`src/rtl/ofdm_scrambler_if.sv`:
```
// Bit-stream interface around the OFDM scrambler.
// Carries the serial input stream (scram_din/_vld/_rdy) and the scrambled output stream
// (scram_dout/_vld/_rdy) together with its per-bit sideband: symbol index, symbol-last and
// frame-last flags.
//   slave  : scrambler view (consumes scram_din, produces scram_dout)
//   master : environment view (produces scram_din, consumes scram_dout)
interface ofdm_scrambler_if;
    logic       scram_din;
    logic       scram_din_vld;
    logic       scram_din_rdy;
    logic       scram_dout;
    logic       scram_dout_vld;
    logic       scram_dout_rdy;
    logic [7:0] scram_dout_symb_cnt;
    logic       scram_dout_symb_last;
    logic       scram_dout_frame_last;

    modport slave (
        input  scram_din, scram_din_vld, scram_dout_rdy,
        output scram_din_rdy, scram_dout, scram_dout_vld,
        output scram_dout_symb_cnt, scram_dout_symb_last, scram_dout_frame_last
    );

    modport master (
        output scram_din, scram_din_vld, scram_dout_rdy,
        input  scram_din_rdy, scram_dout, scram_dout_vld,
        input  scram_dout_symb_cnt, scram_dout_symb_last, scram_dout_frame_last
    );
endinterface

```
`src/rtl/ofdm_scrambler.sv`:
```
// TX-side OFDM data-field scrambler (x^7 + x^4 + 1 additive LFSR).
// Scrambles the serial SERVICE+PSDU stream, appends 6 zero tail bits and scrambled pad bits
// up to a whole symbol, and tags every output bit with symbol index and last flags.
// Ports:
//   clk, rst  : clock, synchronous active-high reset
//   start     : frame start pulse (ignored while busy)
//   psdu_len  : PSDU length in bytes, sampled on start
//   seed      : LFSR seed, sampled on start; 0 selects DEFAULT_SEED
//   scram_bypass : (only with OFDM_SCRAMBLER_BYPASS_EN) pass data unscrambled, sampled on start
//   busy      : frame in progress or last bit not yet accepted
//   strm      : input/output bit streams (ofdm_scrambler_if, slave side)
// Optional feature macro: OFDM_SCRAMBLER_BYPASS_EN.
module ofdm_scrambler #(
    parameter int unsigned N_DBPS          = 96,
    parameter int unsigned FIRST_DATA_SYMB = 4,
    parameter logic [6:0]  DEFAULT_SEED    = 7'b1011101
) (
    input  logic              clk,
    input  logic              rst,
    input  logic              start,
    input  logic [11:0]       psdu_len,
    input  logic [6:0]        seed,
`ifdef OFDM_SCRAMBLER_BYPASS_EN
    input  logic              scram_bypass,
`endif
    output logic              busy,
    ofdm_scrambler_if.slave   strm
);

    localparam int unsigned   SBW     = (N_DBPS > 1) ? $clog2(N_DBPS) : 1;
    localparam logic [SBW-1:0] LastBit = SBW'(N_DBPS - 1);

    typedef enum logic [1:0] {StIdle, StData, StTail, StPad} state_t;

    state_t         state_q, state_d;
    logic [6:0]     lfsr_q;
    logic [15:0]    data_left_q;
    logic [2:0]     tail_cnt_q;
    logic [SBW-1:0] symb_bit_q;
    logic [7:0]     symb_cnt_q;
    logic           bypass;

    logic           dout_q, dout_vld_q, symb_last_q, frame_last_q;
    logic [7:0]     dout_symb_cnt_q;

    logic           can_emit, fb, symb_wrap;
    logic           gen, gen_bit, gen_last, start_acc;

`ifdef OFDM_SCRAMBLER_BYPASS_EN
    logic bypass_q;
    assign bypass = bypass_q;
`else
    assign bypass = 1'b0;
`endif

    always_comb begin
        can_emit  = !dout_vld_q || strm.scram_dout_rdy;
        fb        = lfsr_q[6] ^ lfsr_q[3];
        symb_wrap = (symb_bit_q == LastBit);
        state_d   = state_q;
        gen       = 1'b0;
        gen_bit   = 1'b0;
        gen_last  = 1'b0;
        start_acc = 1'b0;
        unique case (state_q)
            StIdle: begin
                // In IDLE busy is only held up by a not-yet-accepted final bit.
                start_acc = start && !dout_vld_q;
                if (start_acc) state_d = StData;
            end
            StData: begin
                if (strm.scram_din_vld && can_emit) begin
                    gen     = 1'b1;
                    gen_bit = bypass ? strm.scram_din : (strm.scram_din ^ fb);
                    if (data_left_q == 16'd1) state_d = StTail;
                end
            end
            StTail: begin
                if (can_emit) begin
                    gen = 1'b1;
                    if (tail_cnt_q == 3'd5) begin
                        if (symb_wrap) begin
                            gen_last = 1'b1;
                            state_d  = StIdle;
                        end else begin
                            state_d = StPad;
                        end
                    end
                end
            end
            StPad: begin
                if (can_emit) begin
                    gen     = 1'b1;
                    gen_bit = bypass ? 1'b0 : fb;
                    if (symb_wrap) begin
                        gen_last = 1'b1;
                        state_d  = StIdle;
                    end
                end
            end
            default: state_d = StIdle;
        endcase
    end

    // The FSM drops to IDLE once the final bit is generated; busy stays high through
    // scram_dout_vld until that bit is accepted, so a start is not taken before then.
    always_ff @(posedge clk) begin
        if (rst) begin
            state_q         <= StIdle;
            lfsr_q          <= DEFAULT_SEED;
            data_left_q     <= '0;
            tail_cnt_q      <= '0;
            symb_bit_q      <= '0;
            symb_cnt_q      <= '0;
            dout_q          <= 1'b0;
            dout_vld_q      <= 1'b0;
            dout_symb_cnt_q <= '0;
            symb_last_q     <= 1'b0;
            frame_last_q    <= 1'b0;
`ifdef OFDM_SCRAMBLER_BYPASS_EN
            bypass_q        <= 1'b0;
`endif
        end else begin
            state_q <= state_d;
            if (start_acc) begin
                lfsr_q      <= (seed == 7'd0) ? DEFAULT_SEED : seed;
                data_left_q <= 16'd16 + {1'b0, psdu_len, 3'b000};
                tail_cnt_q  <= '0;
                symb_bit_q  <= '0;
                symb_cnt_q  <= 8'(FIRST_DATA_SYMB);
`ifdef OFDM_SCRAMBLER_BYPASS_EN
                bypass_q    <= scram_bypass;
`endif
            end
            if (gen) begin
                lfsr_q <= {lfsr_q[5:0], fb};
                if (state_q == StData) data_left_q <= data_left_q - 16'd1;
                if (state_q == StTail) tail_cnt_q <= tail_cnt_q + 3'd1;
                symb_bit_q      <= symb_wrap ? '0 : symb_bit_q + 1'b1;
                if (symb_wrap) symb_cnt_q <= symb_cnt_q + 8'd1;
                dout_q          <= gen_bit;
                dout_vld_q      <= 1'b1;
                dout_symb_cnt_q <= symb_cnt_q;
                symb_last_q     <= symb_wrap;
                frame_last_q    <= gen_last;
            end else if (strm.scram_dout_rdy) begin
                dout_vld_q <= 1'b0;
            end
        end
    end

    assign strm.scram_din_rdy         = (state_q == StData) && can_emit;
    assign strm.scram_dout            = dout_q;
    assign strm.scram_dout_vld        = dout_vld_q;
    assign strm.scram_dout_symb_cnt   = dout_symb_cnt_q;
    assign strm.scram_dout_symb_last  = symb_last_q;
    assign strm.scram_dout_frame_last = frame_last_q;
    assign busy                       = (state_q != StIdle) || dout_vld_q;

endmodule

```
`src/flat_wrapper.sv`:
```
// flat-port wrapper written by rule: the top's interface ports become plain ports
module ofdm_scrambler_flat 
#(
    parameter int unsigned N_DBPS          = 96,
    parameter int unsigned FIRST_DATA_SYMB = 4,
    parameter logic [6:0]  DEFAULT_SEED    = 7'b1011101
)
  (clk, rst, start, psdu_len, seed, busy, strm_scram_din, strm_scram_din_vld, strm_scram_dout_rdy, strm_scram_din_rdy, strm_scram_dout, strm_scram_dout_vld, strm_scram_dout_symb_cnt, strm_scram_dout_symb_last, strm_scram_dout_frame_last);
  ofdm_scrambler_if strm_i ();
  input  logic clk;
  input  logic rst;
  input  logic start;
  input  logic [11:0] psdu_len;
  input  logic [6:0] seed;
  output logic busy;
  input wire logic [$bits(strm_i.scram_din)-1:0] strm_scram_din;
  input wire logic [$bits(strm_i.scram_din_vld)-1:0] strm_scram_din_vld;
  input wire logic [$bits(strm_i.scram_dout_rdy)-1:0] strm_scram_dout_rdy;
  output wire logic [$bits(strm_i.scram_din_rdy)-1:0] strm_scram_din_rdy;
  output wire logic [$bits(strm_i.scram_dout)-1:0] strm_scram_dout;
  output wire logic [$bits(strm_i.scram_dout_vld)-1:0] strm_scram_dout_vld;
  output wire logic [$bits(strm_i.scram_dout_symb_cnt)-1:0] strm_scram_dout_symb_cnt;
  output wire logic [$bits(strm_i.scram_dout_symb_last)-1:0] strm_scram_dout_symb_last;
  output wire logic [$bits(strm_i.scram_dout_frame_last)-1:0] strm_scram_dout_frame_last;
  assign strm_i.scram_din = strm_scram_din;
  assign strm_i.scram_din_vld = strm_scram_din_vld;
  assign strm_i.scram_dout_rdy = strm_scram_dout_rdy;
  assign strm_scram_din_rdy = strm_i.scram_din_rdy;
  assign strm_scram_dout = strm_i.scram_dout;
  assign strm_scram_dout_vld = strm_i.scram_dout_vld;
  assign strm_scram_dout_symb_cnt = strm_i.scram_dout_symb_cnt;
  assign strm_scram_dout_symb_last = strm_i.scram_dout_symb_last;
  assign strm_scram_dout_frame_last = strm_i.scram_dout_frame_last;
  ofdm_scrambler #(.N_DBPS(N_DBPS), .FIRST_DATA_SYMB(FIRST_DATA_SYMB), .DEFAULT_SEED(DEFAULT_SEED)) u_core (.clk(clk), .rst(rst), .start(start), .psdu_len(psdu_len), .seed(seed), .busy(busy), .strm(strm_i));
endmodule
```
`config.mk`:
```
export PLATFORM = ihp-sg13g2
export DESIGN_NAME = ofdm_scrambler_flat
export DESIGN_NICKNAME = d
export VERILOG_FILES = /design/src/rtl/ofdm_scrambler_if.sv /design/src/rtl/ofdm_scrambler.sv /design/src/flat_wrapper.sv
export SDC_FILE = /design/constraint.sdc
export NUM_CORES = 1
export LEC_CHECK = 0
export CORE_UTILIZATION = 45
export DETAILED_ROUTE_END_ITERATION = 7
export DONT_BUFFER_PORTS = 1
export PLACE_DENSITY_LB_ADDON = 0.25
export SLEW_MARGIN = 15
export SYNTH_ARGS = -nofsm -noshare
export SYNTH_HDL_FRONTEND = slang
export SYNTH_SLANG_ARGS = --single-unit
export TNS_END_PERCENT = 30
```
`constraint.sdc`:
```
create_clock -name clk -period 1.38 [get_ports clk]
set_clock_uncertainty 0.1 [all_clocks]
set_input_delay 0.207 -clock clk [delete_from_list [all_inputs] [get_ports clk]]
set_output_delay 0.207 -clock clk [all_outputs]
set_load 0.02 [all_outputs]
```
==> results.cfg, run 1 <==
[detailed_routing]
routed_wl_um = 10240
via_per_inst = 5.980
drc_errors = 0
first_iter_violations = 158
drt_first_pass_iters = 5
ant_nets = 0
wl_per_cell_um = 23.01
num_vias = 2661

[final_layout]
antennaDiodeCount = 0
multi_input_area_mm2 = 0.002722
stdcell_count = 445
finish.instance_area_mm2 = 0.006356
area_growth_pct = 14.93
register_area_mm2 = 0.002698
final_core_util_pct = 54.39
drive_gt1_share_pct = 6.742
fin_nets = 471
fillers = 676

[yosys]
syn-mean-instance-area_um2 = 15.62
ys_seq_area_share_pct = 48.72
ys_ff_latch = 55
synth_comb_area_leader = simple AND/OR/NAND/NOR gates
synth_compound_area_share_pct = 12.99
synthesis.instances = 354
yosys.area_share.simple_pct = 27.63
synthMuxAreaShare_pct = 2.625
synth_xor_area_share_pct = 4.725
synth.distinct_cells = 27
yosysWarnings = 1
synth_area_mm2 = 0.005530

[global_route]
grt_pass1_wl_um = 16360
track_usage_pct = 6.685
grt_pass1_vias = 2620
antenna_found_initial = 0
overflow = 0
grt_max_degree = 49

[critical_path]
cp-end-kind = flop
max_stage_delay_ns = 0.22
crit_required_ns = 1.39
path_cells = nor2b_2, nand3_1, buf_1, buf_1, nor4_1, nand3b_1, a21oi_1
startpoint_type = flop
cpMaxStageDelayCell = dfrbpq_2
cpMostUsedCell = buf_1
crit_buf_inv = 2
path_max_fanout = 5
crit_arrival_ns = 1.31
path_class = flop to flop
rrSetupSlack_ns = 0.09
path_delay_family = simple AND/OR/NAND/NOR gates

[cts]
numCtsBuffers = 9
cts_tree = built
cts_hold_buf = 2
cts-root-buf = buf_4
htreeDepth = 3
path_clk_slew_ns = 0.05
clock_latency_ns = 0.24
clockBufferDepth = 2
cts_sinks = 55

[sta]
hold_ws_ns = -0.08341
rsz0062_at_grt = true
drv_slew = 0
relSlewSlack_pct = 89.43
drv_fanout = 0
period_share_pct = 93.64
max_freq_mhz = 773.8
finalSetupViolCount = 0
period_minus_slack_ns = 1.292
tightest_slew_ns = 0.2652
finalHoldViolCount = 40

[power_and_ir_drop]
cellLeakagePower_uw = 0.3505
p_sw_uw = 589.1
p_int_uw = 2617
seqPwrFrac_pct = 70.8
comb_power_share_pct = 11.2
switching_share_pct = 18.37
p_per_area_mw_per_mm2 = 504.5
p_clk_share_pct = 18.0
ir_drop_uv = 6040

[floorplan]
dieHeight_um = 145.9
core_area_mm2 = 0.01168
ios = 39
core.rowCount = 28
start_util_pct = 47.33
dieArea_mm2 = 0.02128
tapCellCount = 0
die_w_um = 145.9

[run_status]
status = finished with violations
violations = hold timing

[placed_design]
dp.cells = 427
port_buffers = 0
gp_congestion = 0.5346
hpwl_um = 7801
place_area_mm2 = 0.006066

[min_path]
hp-class = primary input to flop

[job]
max-cap-violations = 0
## through the flow
stage          setup TNS (ns)  setup slack, ns  power [uW]
2_1_floorplan               0          0.02647        2532
4_1_cts             -0.007864        -0.007864        3204
3_3_place_gp                0          0.04183        2616
3_5_place_dp          -0.1923         -0.04153        2622
5_1_grt              -0.03332         -0.01787        3331
6_report                    0          0.08770        3207
## path summary, 6_finish.rpt
kind,to,start,cells past startpoint
max,u_core.data_left_q[9],u_core.state_q[0],7
min,u_core.strm.scram_dout_frame_last,rst,1
max reg2reg,u_core.data_left_q[9],u_core.state_q[0],7
min reg2reg,u_core.strm.scram_dout_symb_cnt[7],u_core.symb_cnt_q[7],2
## per-layer routing
layer / wire, um / part of all wire, % / GRT usage [%] / up-vias
Metal3: 4651 / 45 / 10.86 / 75
Metal5: 11 / 0.11 / 0 / -
Metal4: 362 / 3.5 / 0 / 6
Metal1: - / - / - / 1419
Metal2: 5215 / 51 / 16.56 / 1161
## power groups by stage
| stage | clock, uW | combinational (uW) | sequential [uW] |
|---|---|---|---|
| after CTS | 607 | 332 | 2260 |
| after global routing | 657 | 402 | 2270 |
| final | 577 | 360 | 2270 |
| after floorplan | 0 | 246 | 2290 |
| after detailed placement | 0 | 325 | 2300 |
| after global placement | 0 | 323 | 2290 |
## flip-flops by register name (all words and copies together), names as in the netlist
name,count
u_core.tail_cnt_q,3
u_core.data_left_q,16
u_core.strm.scram_dout_symb_cnt,8
u_core.symb_bit_q,7
u_core.state_q,2
u_core.strm.scram_dout_vld,1
u_core.strm.scram_dout,1
u_core.symb_cnt_q,8
u_core.lfsr_q,7
u_core.strm.scram_dout_symb_last,1
u_core.strm.scram_dout_frame_last,1
## layout by cell type, fill, tap and decap left out, types with 2 or more instances in the layout
| master | n |
|---|---|
| buf_2 | 6 |
| o21ai_1 | 19 |
| tiehi | 55 |
| mux2_1 | 8 |
| a221oi_1 | 3 |
| xor2_1 | 9 |
| and4_1 | 4 |
| dfrbpq_1 | 53 |
| nor2b_2 | 3 |
| nor2b_1 | 4 |
| buf_4 | 9 |
| a22oi_1 | 7 |
| nor3_1 | 17 |
| nand3_1 | 15 |
| nand2_1 | 41 |
| or3_1 | 4 |
| xnor2_1 | 9 |
| nand2b_1 | 3 |
| or4_1 | 2 |
| dfrbpq_2 | 2 |
| and2_1 | 7 |
| nand3b_1 | 4 |
| nor2_2 | 2 |
| and3_1 | 4 |
| dlygate4sd3_1 | 2 |
| or2_1 | 3 |
| inv_1 | 12 |
| nor4_1 | 6 |
| buf_1 | 35 |
| a21oi_1 | 46 |
| nor4_2 | 4 |
| nor2_1 | 30 |
| nand4_1 | 13 |
## synth_stat cells, drive strengths merged
master	instances	area [um^2]
a221oi	3	43.55
nor2b	7	63.50
buf	16	116.1
or3	4	50.80
nor3	18	163.3
nand3b	4	50.80
inv	11	59.88
xor2	9	130.6
a22oi	7	75.94
tiehi	1	7.258
nand3	15	136.1
nor2	32	232.2
and3	4	50.80
and4	4	58.06
dfrbpq	55	2694
nor4	10	119.8
nand2	42	304.8
or4	2	29.03
and2	8	72.58
nand4	13	141.5
nand2b	3	27.22
xnor2	9	130.6
o21ai	19	172.4
a21oi	47	426.4
or2	3	27.22
mux2	8	145.2
## cell families (layout without fill, tap and decap cells)
kind of cell	after synthesis	after routing
AOI/OAI and AO/OA	76	76
muxes	8	8
buffers and inverters	27	64
other	1	55
and+or+nand+nor	169	169
xor gates and xnor gates	18	18
DFF	55	55
## worst register-to-register path, stage by stage (launching register included)
cell      delay [ns]
dfrbpq_2        0.22
nor2b_2         0.14
nand3_1         0.19
buf_1           0.13
buf_1           0.08
nor4_1          0.14
nand3b_1        0.10
a21oi_1         0.07
## final cells by class
type                       count  share of cell area [%]
clock buffer                   9                   2.055
clock inverter                 1                 0.08564
inverter                      11                  0.9421
multi-input combinational    271                   42.82
sequential                    55                   42.45
tie                           55                   6.280
timing repair buffer          43                   5.367
## what timing repair did
action / in CTS / in global routing
setup endpoints to repair: 11 / 38
pin swaps: 1 / 4
hold endpoints to repair: 40 / 40
setup buffers: 0 / 6
gates resized for setup: 4 / 13
No activity file was read; power rests on OpenSTA's default activity.
==> run 2: changes to the inputs <==
--- a/config.mk
+++ b/config.mk
@@ -9,6 +9,7 @@
 export DETAILED_ROUTE_END_ITERATION = 7
 export DONT_BUFFER_PORTS = 1
 export PLACE_DENSITY_LB_ADDON = 0.25
+export REMOVE_ABC_BUFFERS = 1
 export SLEW_MARGIN = 15
 export SYNTH_ARGS = -nofsm -noshare
 export SYNTH_HDL_FRONTEND = slang
==> results.cfg, run 2 (synthesis gave the netlist of run 1 again) <==
[run_status]
status = finished with violations
violations = hold timing

[global_route]
grt_pass1_vias = 2751
grt_util_metal3_pct = 10.92
grt.metal4_usage_pct = 0.1082
top_usage_layer = Metal2
antenna_found_initial = 0
overflow = 0
grt_max_degree = 49
track_usage_pct = 6.596
grt_pass1_wl_um = 16340
grt_use_metal2_pct = 15.95

[sta]
rsz0062_at_grt = true
drv_fanout = 0
finalHoldViolCount = 42
max_freq_mhz = 770.9
period_share_pct = 94.00
finalSetupViolCount = 0
hold_ws_ns = -0.07716
drv_slew = 0
period_minus_slack_ns = 1.297
relSlewSlack_pct = 88.53
tightest_slew_ns = 0.2877
fin_ws_ns = 0.08284
fin_tns_setup_ns = 0

[placed_design]
place_area_mm2 = 0.006122
dp_slack_ns = 0.03492
hpwl_um = 7660
port_buffers = 0
gp_congestion = 0.5058

[power_and_ir_drop]
comb_power_share_pct = 11.2
cellLeakagePower_uw = 0.3519
seqPwrFrac_pct = 70.9
p_clk_share_pct = 17.8
p_sw_uw = 581.3
ir_drop_uv = 6245
p_int_uw = 2615
p_per_area_mw_per_mm2 = 503.1
switching_share_pct = 18.18

[floorplan]
ios = 39
core.rowCount = 28
die_w_um = 145.9
dieArea_mm2 = 0.02128
start_util_pct = 47.33
tapCellCount = 0
core_area_mm2 = 0.01168
dieHeight_um = 145.9

[detailed_routing]
drt_first_pass_iters = 4
first_iter_violations = 172
wl_metal2_um = 5123
via_per_inst = 5.826
ant_nets = 0
num_vias = 2610
wl_metal4_um = 189
metal3_wirelength_um = 4591
routed_wl_um = 9904
drc_errors = 0
wl_per_cell_um = 22.11

[min_path]
worstHoldPathCells = 1
worstHoldStart = rst
hp-class = primary input to flop
min_to = u_core.data_left_q[11]

[critical_path]
crit_arrival_ns = 1.31
rr_startpoint = u_core.symb_bit_q[1]
cp-end-kind = flop
path_class = flop to flop
startpoint_type = flop
worstRegToRegCells = 6
reg2reg_to = u_core.symb_cnt_q[3]
rrSetupSlack_ns = 0.08
path_max_fanout = 5
crit_required_ns = 1.40

[final_layout]
final_core_util_pct = 54.38
fin_nets = 474
mostFrequentLayoutCells = dfrbpq_1 (55), tiehi (55), a21oi_1 (47), nand2_1 (42), buf_1 (37)
drive_gt1_share_pct = 6.027
area_growth_pct = 14.90
antennaDiodeCount = 0
regMostFlops = u_core.data_left_q
finish.instance_area_mm2 = 0.006354
largest_register_ffs = 16

[cts]
clock_latency_ns = 0.24
htreeDepth = 3
cts_hold_buf = 2
cts_sinks = 55
cts_tree = built
path_clk_slew_ns = 0.05
clockBufferDepth = 2
numCtsBuffers = 9
cts-root-buf = buf_4

[job]
max-cap-violations = 0
## run 2: what timing repair did
item	in CTS	in global routing
resized for setup	0	15
setup buffers	0	1
endpoints found under the hold margin	40	39
setup endpoints to repair	0	33
## run 2: worst max-delay path by stage
stage                                     from                     end  slack [ns]
CTS                          u_core.state_q[0]  u_core.data_left_q[13]        0.01
detailed placement           u_core.state_q[0]  u_core.data_left_q[13]        0.03
finish                    u_core.symb_bit_q[1]    u_core.symb_cnt_q[3]        0.08
floorplan           u_core.strm.scram_dout_vld    u_core.symb_cnt_q[3]       -0.16
global placement             u_core.state_q[0]  u_core.data_left_q[13]        0.08
global route              u_core.symb_bit_q[1]    u_core.symb_cnt_q[3]       -0.03
## run 2: layer usage
metal | share of wire [%] | up-vias
Metal1 | - | 1436
Metal2 | 52 | 1136
Metal3 | 46 | 38
Metal4 | 1.9 | 0
Metal5 | 0 | -
## run 2: area by class of cell
type                    instances  area, um^2
clock buffers                   9       130.6
clock inverters                 1       5.443
fillers                       679        5331
inverters                      11       59.88
multi-input cells             271        2700
flip-flops and latches         55        2694
tie cells                      55       399.2
repair buffers                 46       364.7
## run 2: per-stage QoR
step           power (uW)  instances
3_3_place_gp         2625        435
2_1_floorplan        2516        392
6_report             3197        448
3_5_place_dp         2632        435
5_1_grt              3330        448
4_1_cts              3203        447
## run 2: worst max-delay path: stages (launching register included)
cell and delay [ns]:
dfrbpq_1 0.23, nand3_1 0.15, nor4_2 0.18, nand4_1 0.20, buf_1 0.13, o21ai_1 0.11, a21oi_1 0.08
## run 2: power by group through the flow
stage               Clock, uW  Sequential, uW  Combinational (uW)
floorplan                   0            2290                 230
global placement            0            2290                 331
detailed placement          0            2300                 336
CTS                       597            2260                 341
global route              657            2270                 402
finish                    570            2270                 359
